### config.mk
export PLATFORM = ihp-sg13g2
export DESIGN_NAME = srt_result_unload
export DESIGN_NICKNAME = d
export VERILOG_FILES = /design/src/rtl/srt_result_unload.sv
export SDC_FILE = /design/constraint.sdc
export NUM_CORES = 1
export LEC_CHECK = 0
export ABC_AREA = 1
export ABC_CLOCK_PERIOD_IN_PS = 8100
export BUFFER_PORTS_ARGS = -buffer_cell sg13g2_buf_2
export CORE_MARGIN = 17
export CORE_UTILIZATION = 45
export DETAILED_ROUTE_END_ITERATION = 8
export GPL_TIMING_DRIVEN = 0
export MAX_ROUTING_LAYER = Metal4
export PLACE_DENSITY = 0.67
export RECOVER_POWER = 100
export SLEW_MARGIN = 20
export SYNTH_ARGS = -nofsm -noshare
export SYNTH_HDL_FRONTEND = slang
export SYNTH_SLANG_ARGS = --single-unit
export TNS_END_PERCENT = 5
### constraint.sdc
create_clock -name clk -period 8.1 [get_ports clk]
set_clock_uncertainty 0.05 [all_clocks]
set_input_delay 0.81 -clock clk [delete_from_list [all_inputs] [get_ports clk]]
set_output_delay 0.81 -clock clk [all_outputs]
set_load 0.02 [all_outputs]
### src/rtl/srt_result_unload.sv
// ----------------------------------------------------------------------------
// srt_result_unload
//   Read side of the SRT divider datapath. On the divider's done pulse it
//   captures the redundant quotient (q_pos/q_neg), the partial remainder and
//   the divisor. It then converts the quotient to binary, applies the SRT
//   final correction, and presents quotient/remainder on a valid/ready
//   handshake.
//
//   Optional feature macro: SRT_UNLOAD_EXACT_EN
//     When defined, adds output 'exact', which is high when the corrected
//     remainder is zero. It is loaded together with the result.
//
// Ports
//   clk        in   1      rising-edge clock
//   resetn     in   1      asynchronous active-low reset
//   done       in   1      one-cycle pulse: divider registers are final
//   q_pos      in   WIDTH  positive-digit quotient register
//   q_neg      in   WIDTH  negative-digit quotient register
//   rem_in     in   WIDTH  partial remainder, two's complement
//   divisor    in   WIDTH  divisor, unsigned
//   out_ready  in   1      consumer accepts result
//   out_valid  out  1      result held on quotient/remainder
//   quotient   out  WIDTH  corrected binary quotient
//   remainder  out  WIDTH  corrected non-negative remainder
//   busy       out  1      state != IDLE (registered)
//   overrun    out  1      sticky: done arrived when it could not be taken
//   exact      out  1      (SRT_UNLOAD_EXACT_EN only) remainder == 0
// ----------------------------------------------------------------------------
module srt_result_unload #(
  parameter int WIDTH = 26
) (
  input  logic             clk,
  input  logic             resetn,
  input  logic             done,
  input  logic [WIDTH-1:0] q_pos,
  input  logic [WIDTH-1:0] q_neg,
  input  logic [WIDTH-1:0] rem_in,
  input  logic [WIDTH-1:0] divisor,
  input  logic             out_ready,
  output logic             out_valid,
  output logic [WIDTH-1:0] quotient,
  output logic [WIDTH-1:0] remainder,
  output logic             busy,
  output logic             overrun
`ifdef SRT_UNLOAD_EXACT_EN
  ,
  output logic             exact
`endif
);

  typedef enum logic [2:0] {
    S_IDLE = 3'd0,
    S_CAPT = 3'd1,
    S_CONV = 3'd2,
    S_FIX  = 3'd3,
    S_OUT  = 3'd4
  } state_t;

  state_t           state_q;
  logic [WIDTH-1:0] qp_q;
  logic [WIDTH-1:0] qn_q;
  logic [WIDTH-1:0] rem_q;
  logic [WIDTH-1:0] div_q;
  logic [WIDTH-1:0] q_q;
  logic [WIDTH-1:0] quotient_q;
  logic [WIDTH-1:0] remainder_q;
  logic             out_valid_q;
  logic             busy_q;
  logic             overrun_q;
`ifdef SRT_UNLOAD_EXACT_EN
  logic             exact_q;
`endif

  // A new operand set is accepted from IDLE, or from OUT on the same edge
  // the current result is handed over (back-to-back operation).
  logic capture_d;
  logic handshake_d;
  logic overrun_d;
  assign handshake_d = (state_q == S_OUT) && out_ready;
  assign capture_d   = done && ((state_q == S_IDLE) || handshake_d);
  // Any other done while busy is dropped and flagged.
  assign overrun_d   = done && (state_q != S_IDLE) && !capture_d;

  // SRT final correction: a negative partial remainder means the quotient
  // overshot by one; step it back and restore the remainder.
  logic             rem_neg_d;
  logic [WIDTH-1:0] q_fix_d;
  logic [WIDTH-1:0] rem_fix_d;
  assign rem_neg_d = rem_q[WIDTH-1];
  assign q_fix_d   = rem_neg_d ? (q_q - WIDTH'(1)) : q_q;
  assign rem_fix_d = rem_neg_d ? (rem_q + div_q) : rem_q;

  always_ff @(posedge clk or negedge resetn) begin
    if (!resetn) begin
      state_q     <= S_IDLE;
      qp_q        <= '0;
      qn_q        <= '0;
      rem_q       <= '0;
      div_q       <= '0;
      q_q         <= '0;
      quotient_q  <= '0;
      remainder_q <= '0;
      out_valid_q <= 1'b0;
      busy_q      <= 1'b0;
      overrun_q   <= 1'b0;
`ifdef SRT_UNLOAD_EXACT_EN
      exact_q     <= 1'b0;
`endif
    end else begin
      if (overrun_d) begin
        overrun_q <= 1'b1;
      end

      if (capture_d) begin
        qp_q  <= q_pos;
        qn_q  <= q_neg;
        rem_q <= rem_in;
        div_q <= divisor;
      end

      case (state_q)
        S_IDLE: begin
          if (capture_d) begin
            state_q <= S_CAPT;
            busy_q  <= 1'b1;
          end
        end
        S_CAPT: begin
          q_q     <= qp_q - qn_q;
          state_q <= S_CONV;
        end
        S_CONV: begin
          // Always spent, correction or not, so latency is fixed.
          q_q     <= q_fix_d;
          rem_q   <= rem_fix_d;
          state_q <= S_FIX;
        end
        S_FIX: begin
          quotient_q  <= q_q;
          remainder_q <= rem_q;
`ifdef SRT_UNLOAD_EXACT_EN
          exact_q     <= (rem_q == '0);
`endif
          out_valid_q <= 1'b1;
          state_q     <= S_OUT;
        end
        S_OUT: begin
          if (handshake_d) begin
            out_valid_q <= 1'b0;
            if (capture_d) begin
              state_q <= S_CAPT;
            end else begin
              state_q <= S_IDLE;
              busy_q  <= 1'b0;
            end
          end
        end
        default: begin
          state_q     <= S_IDLE;
          busy_q      <= 1'b0;
          out_valid_q <= 1'b0;
        end
      endcase
    end
  end

  assign out_valid = out_valid_q;
  assign quotient  = quotient_q;
  assign remainder = remainder_q;
  assign busy      = busy_q;
  assign overrun   = overrun_q;
`ifdef SRT_UNLOAD_EXACT_EN
  assign exact     = exact_q;
`endif

endmodule

==> key figures, run 1 <==
Status
  – Status: finished with violations
  – Failing checks: fanout limit

Timing
  – Fmax: 0.327 GHz
  – Count of pins over their slew limit: 0
  – Worst-Margin Slew: 0.327 ns
  – Count of final setup violators: 0
  – Max-fanout violation count: 1
  – Tmin final: 3.06 ns
  – Final period util: 37.7%
  – Final Hold Fails: 0
  – Worst slew margin: 87.0%
  – RSZ-0062 raised after global routing: false
  – Final TNS setup: 0 ns

Drt
  – Metal4 routed WL: 1240 µm
  – Wirelength per Cell: 28.4 µm
  – Post-route ant nets: 0
  – Vias: 8,631
  – Initial DRC count: 462
  – Wire length on Metal2: 20,700 µm
  – Metal3 WL: 19,500 µm
  – Vias per cell: 5.91
  – Pre-antenna DRT Iters: 5
  – Drt total wl: 41,500 µm
  – Drt drc: 0

Critical path
  – Crit path launch type: register
  – CP dominant cell by count: nor2_2
  – Critical path class: register to register
  – CP max FO: 3
  – CP max-delay cell: dfrbpq_1
  – CP endpoint kind: register
  – CP Data Arrival Time: 3.26 ns
  – CP required: 8.30 ns
  – CP max stage delay: 0.19 ns

Floorplan
  – Chip Height: 233 µm
  – Core area: 39,100 µm²
  – # rows: 52
  – Chip width: 233 µm
  – I/O Pins: 163
  – Tapcells: 0
  – Initial Utilization: 45.7%
  – Die area: 54,300 µm²

Synthesis
  – Synthesized area per cell: 15.2 µm²
  – Post-synthesis cell type count: 26
  – Mapped cell area: 17,800 µm²
  – Top-count cell post-synth: nand2_1
  – Sequential area share after synthesis: 51.6%
  – Synth area leader: dfrbpq_1
  – Cells after Synth: 1,170
  – Post-synth top cells: 258 x nand2_1, 188 x dfrbpq_1, 138 x inv_1
  – Syn. warnings: 1
  – Post-synth top area share: 51.6%
  – Ranking of synthesized cells by area: dfrbpq_1 52%, nand2_1 10%, o21ai_1 6.4%
  – Most used DFF post-synth: dfrbpq_1
  – Synthesis-stage register bit count: 188
  – Synthesized Nets: 1,278

Placed design
  – Port bufs: 162
  – Detailed Place HPWL: 33,100 µm
  – Placer Congestion: 0.623
  – Post-Place Cells: 1,407

Clock tree
  – Worst-Skew Late Latency: 0.38 ns
  – # hold bufs at CTS: 0
  – Inserted Clock Buffers: 49
  – Post-CTS Resized: 0
  – Clock slew at reported path FFs: 0.03 ns
  – Post-CTS Setup Inserts: 0
  – CTS tree: done
  – Root Driver: buf_8
  – H-Tree Depth: 5
  – Sink Count: 188
  – Clock Path Buffers: 3

Power
  – LEAKAGE: 1230 nW
  – Worst IR Drop VDD: 3610 µV
  – PD cells: 224 nW/µm²

Global routing
  – Grt total ovfl: 0
  – Number of global-route vias before repair: 8,983
  – First-pass GRT wire length: 62,500 µm
  – Initial antenna violation count: 0
  – GRT Util Overall: 14.0%
  – Largest net degree at the start of global routing: 17

Layout
  – Final nets: 1,566
  – Layout area overhead: 19.1%
  – Final cell count without fillers: 1,460
  – Antenna Cells: 0
  – Ratio of cells with drive above 1 in the final layout: 12.9%

Run
  – Maxcap violations: 0

Hold path
  – Hold/Removal Path Class: register to register
==> metal layers <==
metal   share of wire [%]  vias up  GRT usage [%]
Metal1                  -     4527              -
Metal5                  0        -              -
Metal4                3.0        0          0.296
Metal2                 50     3936           23.5
Metal3                 47      168           17.2
==> state kept, by name, summed over array words and instances (netlist names) <==
register,count
state_q,3
quotient,26
busy,1
div_q,26
q_q,26
qn_q,26
overrun,1
rem_q,26
qp_q,26
remainder,26
out_valid,1
==> layout make-up <==
class | instances | area, µm²
buffer | 48 | 352
clock inverter | 4 | 21.8
sequential | 188 | 9210
clock buffer | 49 | 1500
multi-input combinational | 783 | 7390
fill | 2235 | 17800
inverter | 151 | 846
timing repair buffer | 237 | 1910
==> where the power goes <==
| group | switching [mW] | internal (mW) |
|---|---|---|
| clock | 0.300 | 0.588 |
| combinational | 1.11 | 0.686 |
| sequential | 0.170 | 1.91 |
==> final timing paths <==
| check | startpoint | endpoint | slack, ns | depth (start not counted) |
|---|---|---|---|---|
| max in group asynchronous | resetn | q_q[3] | 6.43 | 5 |
| min in group asynchronous | resetn | qp_q[13] | 0.97 | 3 |
| max reg2reg | q_q[0] | q_q[25] | 5.04 | 38 |
| min reg2reg | overrun | overrun | 0.23 | 1 |
| min | overrun | overrun | 0.23 | 1 |
| max | q_q[0] | q_q[25] | 5.04 | 38 |
==> layout by cell type (no fill, tap or decap), types with 3 or more instances in the layout <==
cell and instances:
xnor2_1 43, a21o_1 7, nand2_1 266, nor2_1 48
buf_16 16, nor2_2 16, xor2_1 15, nor2b_1 8
a21oi_1 86, and2_1 4, a22oi_1 46, nand3_1 39
buf_1 178, nand2_2 3, nand3b_1 13, mux2_1 37
nand2b_1 21, buf_2 107, dfrbpq_1 188, inv_1 142
inv_2 13, o21ai_1 126, buf_8 33
==> critical path: cells and delay by family, from the launching register on <==
kind | cells | cell delay [ns]
buffers and inverters | 12 | 0.49
flip-flops | 1 | 0.19
AND/OR/NAND/NOR | 23 | 1.97
XOR/XNOR | 1 | 0.10
AO/OA/AOI/OAI | 2 | 0.15
==> through the flow <==
stage               instance area (µm²)  total power [mW]  util (%)  worst slack (ns)  hold WS, ns
floorplan                         17800              3.33         -              5.53        0.231
global placement                  19300              3.80      49.4              4.65        0.222
detailed placement                19800              3.91      50.8              5.20        0.226
finish                            21200              4.76      54.4              5.04        0.232
global route                      21200              5.07      54.4              4.76        0.247
CTS                               21400              4.81      54.7              5.19        0.234
==> cells by family after synthesis <==
group | share of synthesized area, %
buf+inv | 6.71
simple gates | 18.9
compound gates | 14.2
flops | 51.6
xor+xnor | 4.72
mux | 3.76
Note: power is estimated with default switching activity, not from simulation.
==> inputs of run 2 (changes only) <==
Settings changed: ABC_CLOCK_PERIOD_IN_PS 8100 to 2800, PLACE_DENSITY 0.67 to 0.69.
Clock period 8.1 ns to 2.8 ns, I/O delays scaled along.
==> run 2 against run 1 <==
Net effect: the run still ends with fanout limit unresolved; register-to-register slack lost 5.0 ns; first-iteration DRC count increased by 21%; sequential share of layout area shrank 2.3 points; fmax increased by 9.4%; largest power group unchanged.
==> key figures, run 2 (synthesis results as in run 1) <==
Clock tree
  – H-Tree Depth: 5 (unchanged)
  – Sink Count: 188 (unchanged)
  – CTS tree: done (unchanged)
  – Clock Path Buffers: 3 (unchanged)
  – Inserted Clock Buffers: 49 (unchanged)
  – Clock slew at reported path FFs: 0.03 ns (about the same)
  – Worst-Skew Late Latency: 0.37 ns (was 0.38 ns)
  – Root Driver: buf_8 (unchanged)

Critical path
  – CP endpoint kind: register (unchanged)
  – CP dominant cell by count: nor2_2 (unchanged)
  – WP buf/inv: 12 (unchanged)
  – Crit path launch type: register (unchanged)
  – CP Data Arrival Time: 3.01 ns (was 3.26 ns)
  – Crit path depth: 38 (unchanged)
  – Delay-heaviest family, CP: simple AND/OR/NAND/NOR gates (unchanged)
  – CP max-delay cell: dfrbpq_2 (was dfrbpq_1)
  – Worst r2r path cells: 38 (unchanged)
  – CP required: 3.01 ns (was 8.30 ns)
  – Critical path class: register to register (unchanged)
  – CP max FO: 3 (unchanged)
  – CP max stage delay: 0.19 ns (about the same)

Timing
  – Final TNS setup: 0 ns (unchanged)
  – Tmin final: 2.80 ns (was 3.06 ns)
  – Max-fanout violation count: 1 (unchanged)
  – Final period util: 99.8% (was 37.7%)
  – Fin Hold WS: 0.0165 ns (was 0.232 ns)
  – Final Hold Fails: 0 (unchanged)
  – RSZ-0062 raised after global routing: true (was false)
  – Fmax: 0.358 GHz (was 0.327 GHz)
  – Worst-Margin Slew: 0.316 ns (was 0.327 ns)
  – Count of pins over their slew limit: 0 (unchanged)
  – Worst slew margin: 87.4% (was 87.0%)
  – Count of final setup violators: 0 (unchanged)

Floorplan
  – Core area: 39,100 µm² (unchanged)
  – Initial Utilization: 45.7% (unchanged)
  – I/O Pins: 163 (unchanged)
  – # rows: 52 (unchanged)
  – Tapcells: 0 (unchanged)
  – Chip width: 233 µm (unchanged)
  – Chip Height: 233 µm (unchanged)
  – Die area: 54,300 µm² (unchanged)

Drt
  – Post-route ant nets: 0 (unchanged)
  – Drt total wl: 43,700 µm (was 41,500 µm)
  – Vias per cell: 5.86 (was 5.91)
  – Initial DRC count: 559 (was 462)
  – Pre-antenna DRT Iters: 4 (was 5)
  – Wirelength per Cell: 27.8 µm (was 28.4 µm)
  – Vias: 9,208 (was 8,631)
  – Drt drc: 0 (unchanged)

Layout
  – Ratio of cells with drive above 1 in the final layout: 15.7% (was 12.9%)
  – Commonest non-fill, non-tap cell in the layout: buf_1 (was nand2_1)
  – Most frequent cells in the layout: 260 x buf_1, 222 x nand2_1, 184 x dfrbpq_1, 142 x inv_1, 126 x o21ai_1 (was 266 x nand2_1, 188 x dfrbpq_1, 178 x buf_1, 142 x inv_1, 126 x o21ai_1)
  – Antenna Cells: 0 (unchanged)
  – Final nets: 1,676 (was 1,566)
  – Layout area overhead: 26.0% (was 19.1%)

Global routing
  – Largest net degree at the start of global routing: 17 (unchanged)
  – GRT Util Overall: 14.4% (was 14.0%)
  – Initial antenna violation count: 0 (unchanged)
  – First-pass GRT wire length: 64,600 µm (was 62,500 µm)
  – Grt total ovfl: 0 (unchanged)
  – Number of global-route vias before repair: 9,296 (was 8,983)

Power
  – LEAKAGE: 1170 nW (was 1230 nW)
  – Switching pwr: 4.92 mW (was 1.58 mW)
  – Seq pwr share: 41.5% (was 43.6%)
  – Worst IR Drop VDD: 12,200 µV (was 3610 µV)
  – Internal power: 9.58 mW (was 3.18 mW)
  – Sw Share: 33.9% (was 33.2%)
  – Comb power frac: 40.9% (was 37.7%)
  – Clock network power share: 17.6% (was 18.7%)
  – PD cells: 646 nW/µm² (was 224 nW/µm²)

Hold path
  – Worst Hold Path Cells: 3 (was 1)
  – Hold/Removal Path Class: input port to register (was register to register)

Placed design
  – Detailed Place HPWL: 33,200 µm (was 33,100 µm)
  – Placer Congestion: 0.642 (was 0.623)
  – Port bufs: 162 (unchanged)

Run
  – Maxcap violations: 0 (unchanged)

Status
  – Status: finished with violations (unchanged)
  – Failing checks: fanout limit (unchanged)
## run 2: layer usage
layer / track usage (%) / vias up / routed length, µm
Metal4: 0.264 / 0 / 1690
Metal5: - / - / 0
Metal2: 24.5 / 4234 / 22100
Metal3: 17.5 / 225 / 20000
Metal1: - / 4749 / -
## run 2: repair_timing
| item | 4_1_cts | 5_1_grt |
|---|---|---|
| pin swaps | 2 | 34 |
| hold endpoints to repair | 16 | 8 |
| hold buffers | 16 | 8 |
| resized for setup | 1 | 47 |
| setup endpoints to repair | 5 | 16 |
| setup buffers | 38 | 56 |
## run 2: worst paths after layout
check	from	to	slack (ns)
worst min register to register	quotient[21]	quotient[21]	0.23
worst min-delay path	divisor[21]	div_q[21]	0.02
min in group asynchronous	resetn	remainder[24]	0.26
max in group asynchronous	resetn	remainder[19]	1.73
worst max register to register	q_q[0]	q_q[25]	0.004
worst max-delay path	q_q[0]	q_q[25]	0.004
## run 2: through the flow
stage	instance area [µm²]	total power, mW	setup slack [ns]	instances	utilization (%)
after floorplan	17800	9.63	0.225	1170	-
after global placement	19300	11.0	-0.136	1332	49.4
after detailed placement	19900	11.3	-0.136	1409	50.9
after CTS	21900	14.1	-0.0309	1516	56.1
after global routing	22500	15.4	-0.257	1570	57.5
final	22500	14.5	0.00440	1570	57.5
## run 2: area by class of cell
class / count / area (µm²)
Clock buffer: 49 / 1500
Buffer: 48 / 352
Timing Repair Buffer: 347 / 2950
Fill cell: 2168 / 16600
Clock inverter: 4 / 21.8
Multi-Input combinational cell: 783 / 7580
Inverter: 151 / 846
Sequential cell: 188 / 9220
## run 2: tightest hold or removal path, cell delays in order
cell,delay (ns)
buf_2,0.06
nand2_1,0.03
o21ai_1,0.04
## run 2: power by group through the flow
stage	combinational, mW	clock, mW	sequential (mW)
6_report	5.94	2.55	6.01
4_1_cts	5.50	2.58	6.02
5_1_grt	6.65	2.69	6.11
3_3_place_gp	4.94	0	6.03
2_1_floorplan	3.49	0	6.14
3_5_place_dp	5.29	0	6.04
==> inputs of run 3 (changes only) <==
Settings changed: ABC_CLOCK_PERIOD_IN_PS 2800 to 3570, GPL_TIMING_DRIVEN 0 to not set, PLACE_DENSITY 0.69 to 0.67.
Clock period 2.8 ns to 3.57 ns, I/O delays scaled along.
==> run 3 against run 2 <==
Net effect: combinational power is 36% lower; the flow still finishes with violations (fanout limit); worst setup slack improved by 0.58 ns; die area did not move; sequential share of layout area grew 2.8 points; final area fell by 6.5%; critical path depth stayed put; power is 27% lower; non-clock buffer count down 141; fmax decreased by 6.5%; clock power decreased by 22%; via count fell by 11%; count of clock-buffer cells in the layout is the same.
==> key figures, run 3 (synthesis results as in run 1) <==
Status
  – Status: finished with violations (unchanged)
  – Failing checks: fanout limit (unchanged)

Timing
  – Max-fanout violation count: 1 (unchanged)
  – Count of pins over their slew limit: 0 (unchanged)
  – Count of final setup violators: 0 (unchanged)
  – Final Hold Fails: 0 (unchanged)
  – Tmin final: 2.99 ns (was 2.80 ns)
  – Final period util: 83.7% (was 99.8%)
  – Fmax: 0.335 GHz (was 0.358 GHz)
  – RSZ-0062 raised after global routing: false (was true)
  – Final TNS setup: 0 ns (unchanged)
  – Worst slew margin: 85.3% (was 87.4%)
  – Worst-Margin Slew: 0.370 ns (was 0.316 ns)

Placed design
  – Detailed Place HPWL: 27,000 µm (was 33,200 µm)
  – Dpl cell area: 19,600 µm² (was 19,900 µm²)
  – Port bufs: 162 (unchanged)
  – Placer Congestion: 0.628 (was 0.642)

Clock tree
  – CTS tree: done (unchanged)
  – Clock Path Buffers: 3 (unchanged)
  – Post-CTS Setup Inserts: 0 (was 38)
  – Clock slew at reported path FFs: 0.03 ns (about the same)
  – Inserted Clock Buffers: 49 (unchanged)
  – # hold bufs at CTS: 0 (was 16)
  – Worst-Skew Late Latency: 0.38 ns (was 0.37 ns)
  – Sink Count: 188 (unchanged)
  – Post-CTS Resized: 0 (was 1)
  – Root Driver: buf_8 (unchanged)
  – H-Tree Depth: 5 (unchanged)

Floorplan
  – # rows: 52 (unchanged)
  – Chip width: 233 µm (unchanged)
  – I/O Pins: 163 (unchanged)
  – Die area: 54,300 µm² (unchanged)
  – Initial Utilization: 45.7% (unchanged)
  – Core area: 39,100 µm² (unchanged)
  – Tapcells: 0 (unchanged)
  – Chip Height: 233 µm (unchanged)

Drt
  – Initial DRC count: 430 (was 559)
  – Drt drc: 0 (unchanged)
  – Drt total wl: 34,100 µm (was 43,700 µm)
  – Wirelength per Cell: 23.9 µm (was 27.8 µm)
  – Vias per cell: 5.75 (was 5.86)
  – Pre-antenna DRT Iters: 4 (unchanged)
  – Post-route ant nets: 0 (unchanged)
  – Vias: 8,223 (was 9,208)

Critical path
  – Register-to-Register Setup Slack: 0.58 ns (was 0.004 ns)
  – Crit path from: q_q[0] (unchanged)
  – CP max FO: 3 (unchanged)
  – Crit path launch type: register (unchanged)
  – CP Data Arrival Time: 3.19 ns (was 3.01 ns)
  – CP endpoint kind: register (unchanged)
  – Crit path depth: 38 (unchanged)
  – Critical path class: register to register (unchanged)
  – CP dominant cell by count: nor2_2 (unchanged)
  – Worst r2r path cells: 38 (unchanged)
  – RR Endpoint: q_q[25] (unchanged)
  – Setup crit end: q_q[25] (unchanged)
  – Delay-heaviest family, CP: simple AND/OR/NAND/NOR gates (unchanged)
  – CP max-delay cell: dfrbpq_1 (was dfrbpq_2)
  – CP max stage delay: 0.19 ns (about the same)
  – WP buf/inv: 12 (unchanged)
  – CP required: 3.78 ns (was 3.01 ns)
  – RR Startpoint: q_q[0] (unchanged)

Layout
  – Commonest non-fill, non-tap cell in the layout: nand2_1 (was buf_1)
  – Ratio of cells with drive above 1 in the final layout: 13.2% (was 15.7%)
  – Layout area overhead: 17.8% (was 26.0%)
  – FF/Latch Area: 9210 µm² (was 9220 µm²)
  – Final instance area: 21,000 µm² (was 22,500 µm²)
  – Most frequent cells in the layout: 265 x nand2_1, 188 x dfrbpq_1, 148 x buf_1, 142 x inv_1, 126 x o21ai_1 (was 260 x buf_1, 222 x nand2_1, 184 x dfrbpq_1, 142 x inv_1, 126 x o21ai_1)
  – Antenna Cells: 0 (unchanged)
  – Final nets: 1,535 (was 1,676)
  – FILL cells: 2,247 (was 2,168)
  – Multi-input gate area: 7400 µm² (was 7580 µm²)

Power
  – LEAKAGE: 1240 nW (was 1170 nW)
  – Total power: 10.5 mW (was 14.5 mW)
  – PD cells: 501 nW/µm² (was 646 nW/µm²)
  – Worst IR Drop VDD: 7120 µV (was 12,200 µV)

Global routing
  – First-pass GRT wire length: 54,200 µm (was 64,600 µm)
  – Grt total ovfl: 0 (unchanged)
  – Largest net degree at the start of global routing: 17 (unchanged)
  – GRT Util Overall: 11.6% (was 14.4%)
  – Number of global-route vias before repair: 8,781 (was 9,296)
  – Initial antenna violation count: 0 (unchanged)

Run
  – Maxcap violations: 0 (unchanged)

Hold path
  – Hold/Removal Path Class: input port to register (unchanged)
[run 3: changes by cell type in the layout (fill, tap and decap cells not counted), moves of 2 or more]
cell / previous run / this run
dfrbpq_1: 184 / 188
buf_2: 110 / 106
buf_1: 260 / 148
nor2_2: 18 / 16
dfrbpq_2: 4 / 0
nand2_2: 47 / 4
dlygate4sd3_1: 24 / 0
a21oi_2: 4 / 1
nor2_1: 46 / 48
a21oi_1: 83 / 86
nand2_1: 222 / 265
[run 3: how the worst min path moves through the flow]
stage	start	slack (ns)	end	cells past startpoint
floorplan	rem_q[25]	0.23	rem_q[25]	2
global placement	overrun	0.22	overrun	1
detailed placement	overrun	0.23	overrun	1
CTS	q_pos[12]	0.06	qp_q[12]	3
global route	q_neg[16]	0.05	qn_q[16]	3
finish	q_neg[8]	0.1	qn_q[8]	3
[run 3: tightest hold or removal path: stages]
cell,delay (ns)
buf_2,0.06
nand2_1,0.04
o21ai_1,0.04
[run 3: final cells by class]
| class | count | area share, % |
|---|---|---|
| clock buffer | 49 | 7.16 |
| clock inverter | 4 | 0.104 |
| inverter | 151 | 4.02 |
| multi-input combinational | 783 | 35.2 |
| sequential | 188 | 43.8 |
| timing repair buffer | 254 | 9.69 |
[run 3: where the power goes]
part / internal (mW) / switching, mW
clock: 1.33 / 0.660
sequential: 4.33 / 0.390
combinational: 1.51 / 2.30
[run 3: per-stage QoR]
step                      utilization [%]  std cells  hold WS, ns  setup WS, ns
after CTS                            54.1       1429       0.0631         0.666
after detailed placement             50.2       1376        0.228         0.695
after global placement               50.2       1376        0.223         0.789
final                                53.8       1429       0.0957         0.581
after global routing                 53.8       1429       0.0540         0.250
after floorplan                         -       1170        0.231         0.995
[run 3: per-layer routing]
metal / vias to the layer above / GRT usage [%] / share of wire, % / routed length, µm
Metal4: 0 / 0 / 1.4 / 471
Metal1: 4455 / - / - / -
Metal2: 3680 / 19.9 / 52 / 17900
Metal3: 88 / 14.2 / 46 / 15800
Metal5: - / - / 0 / 0
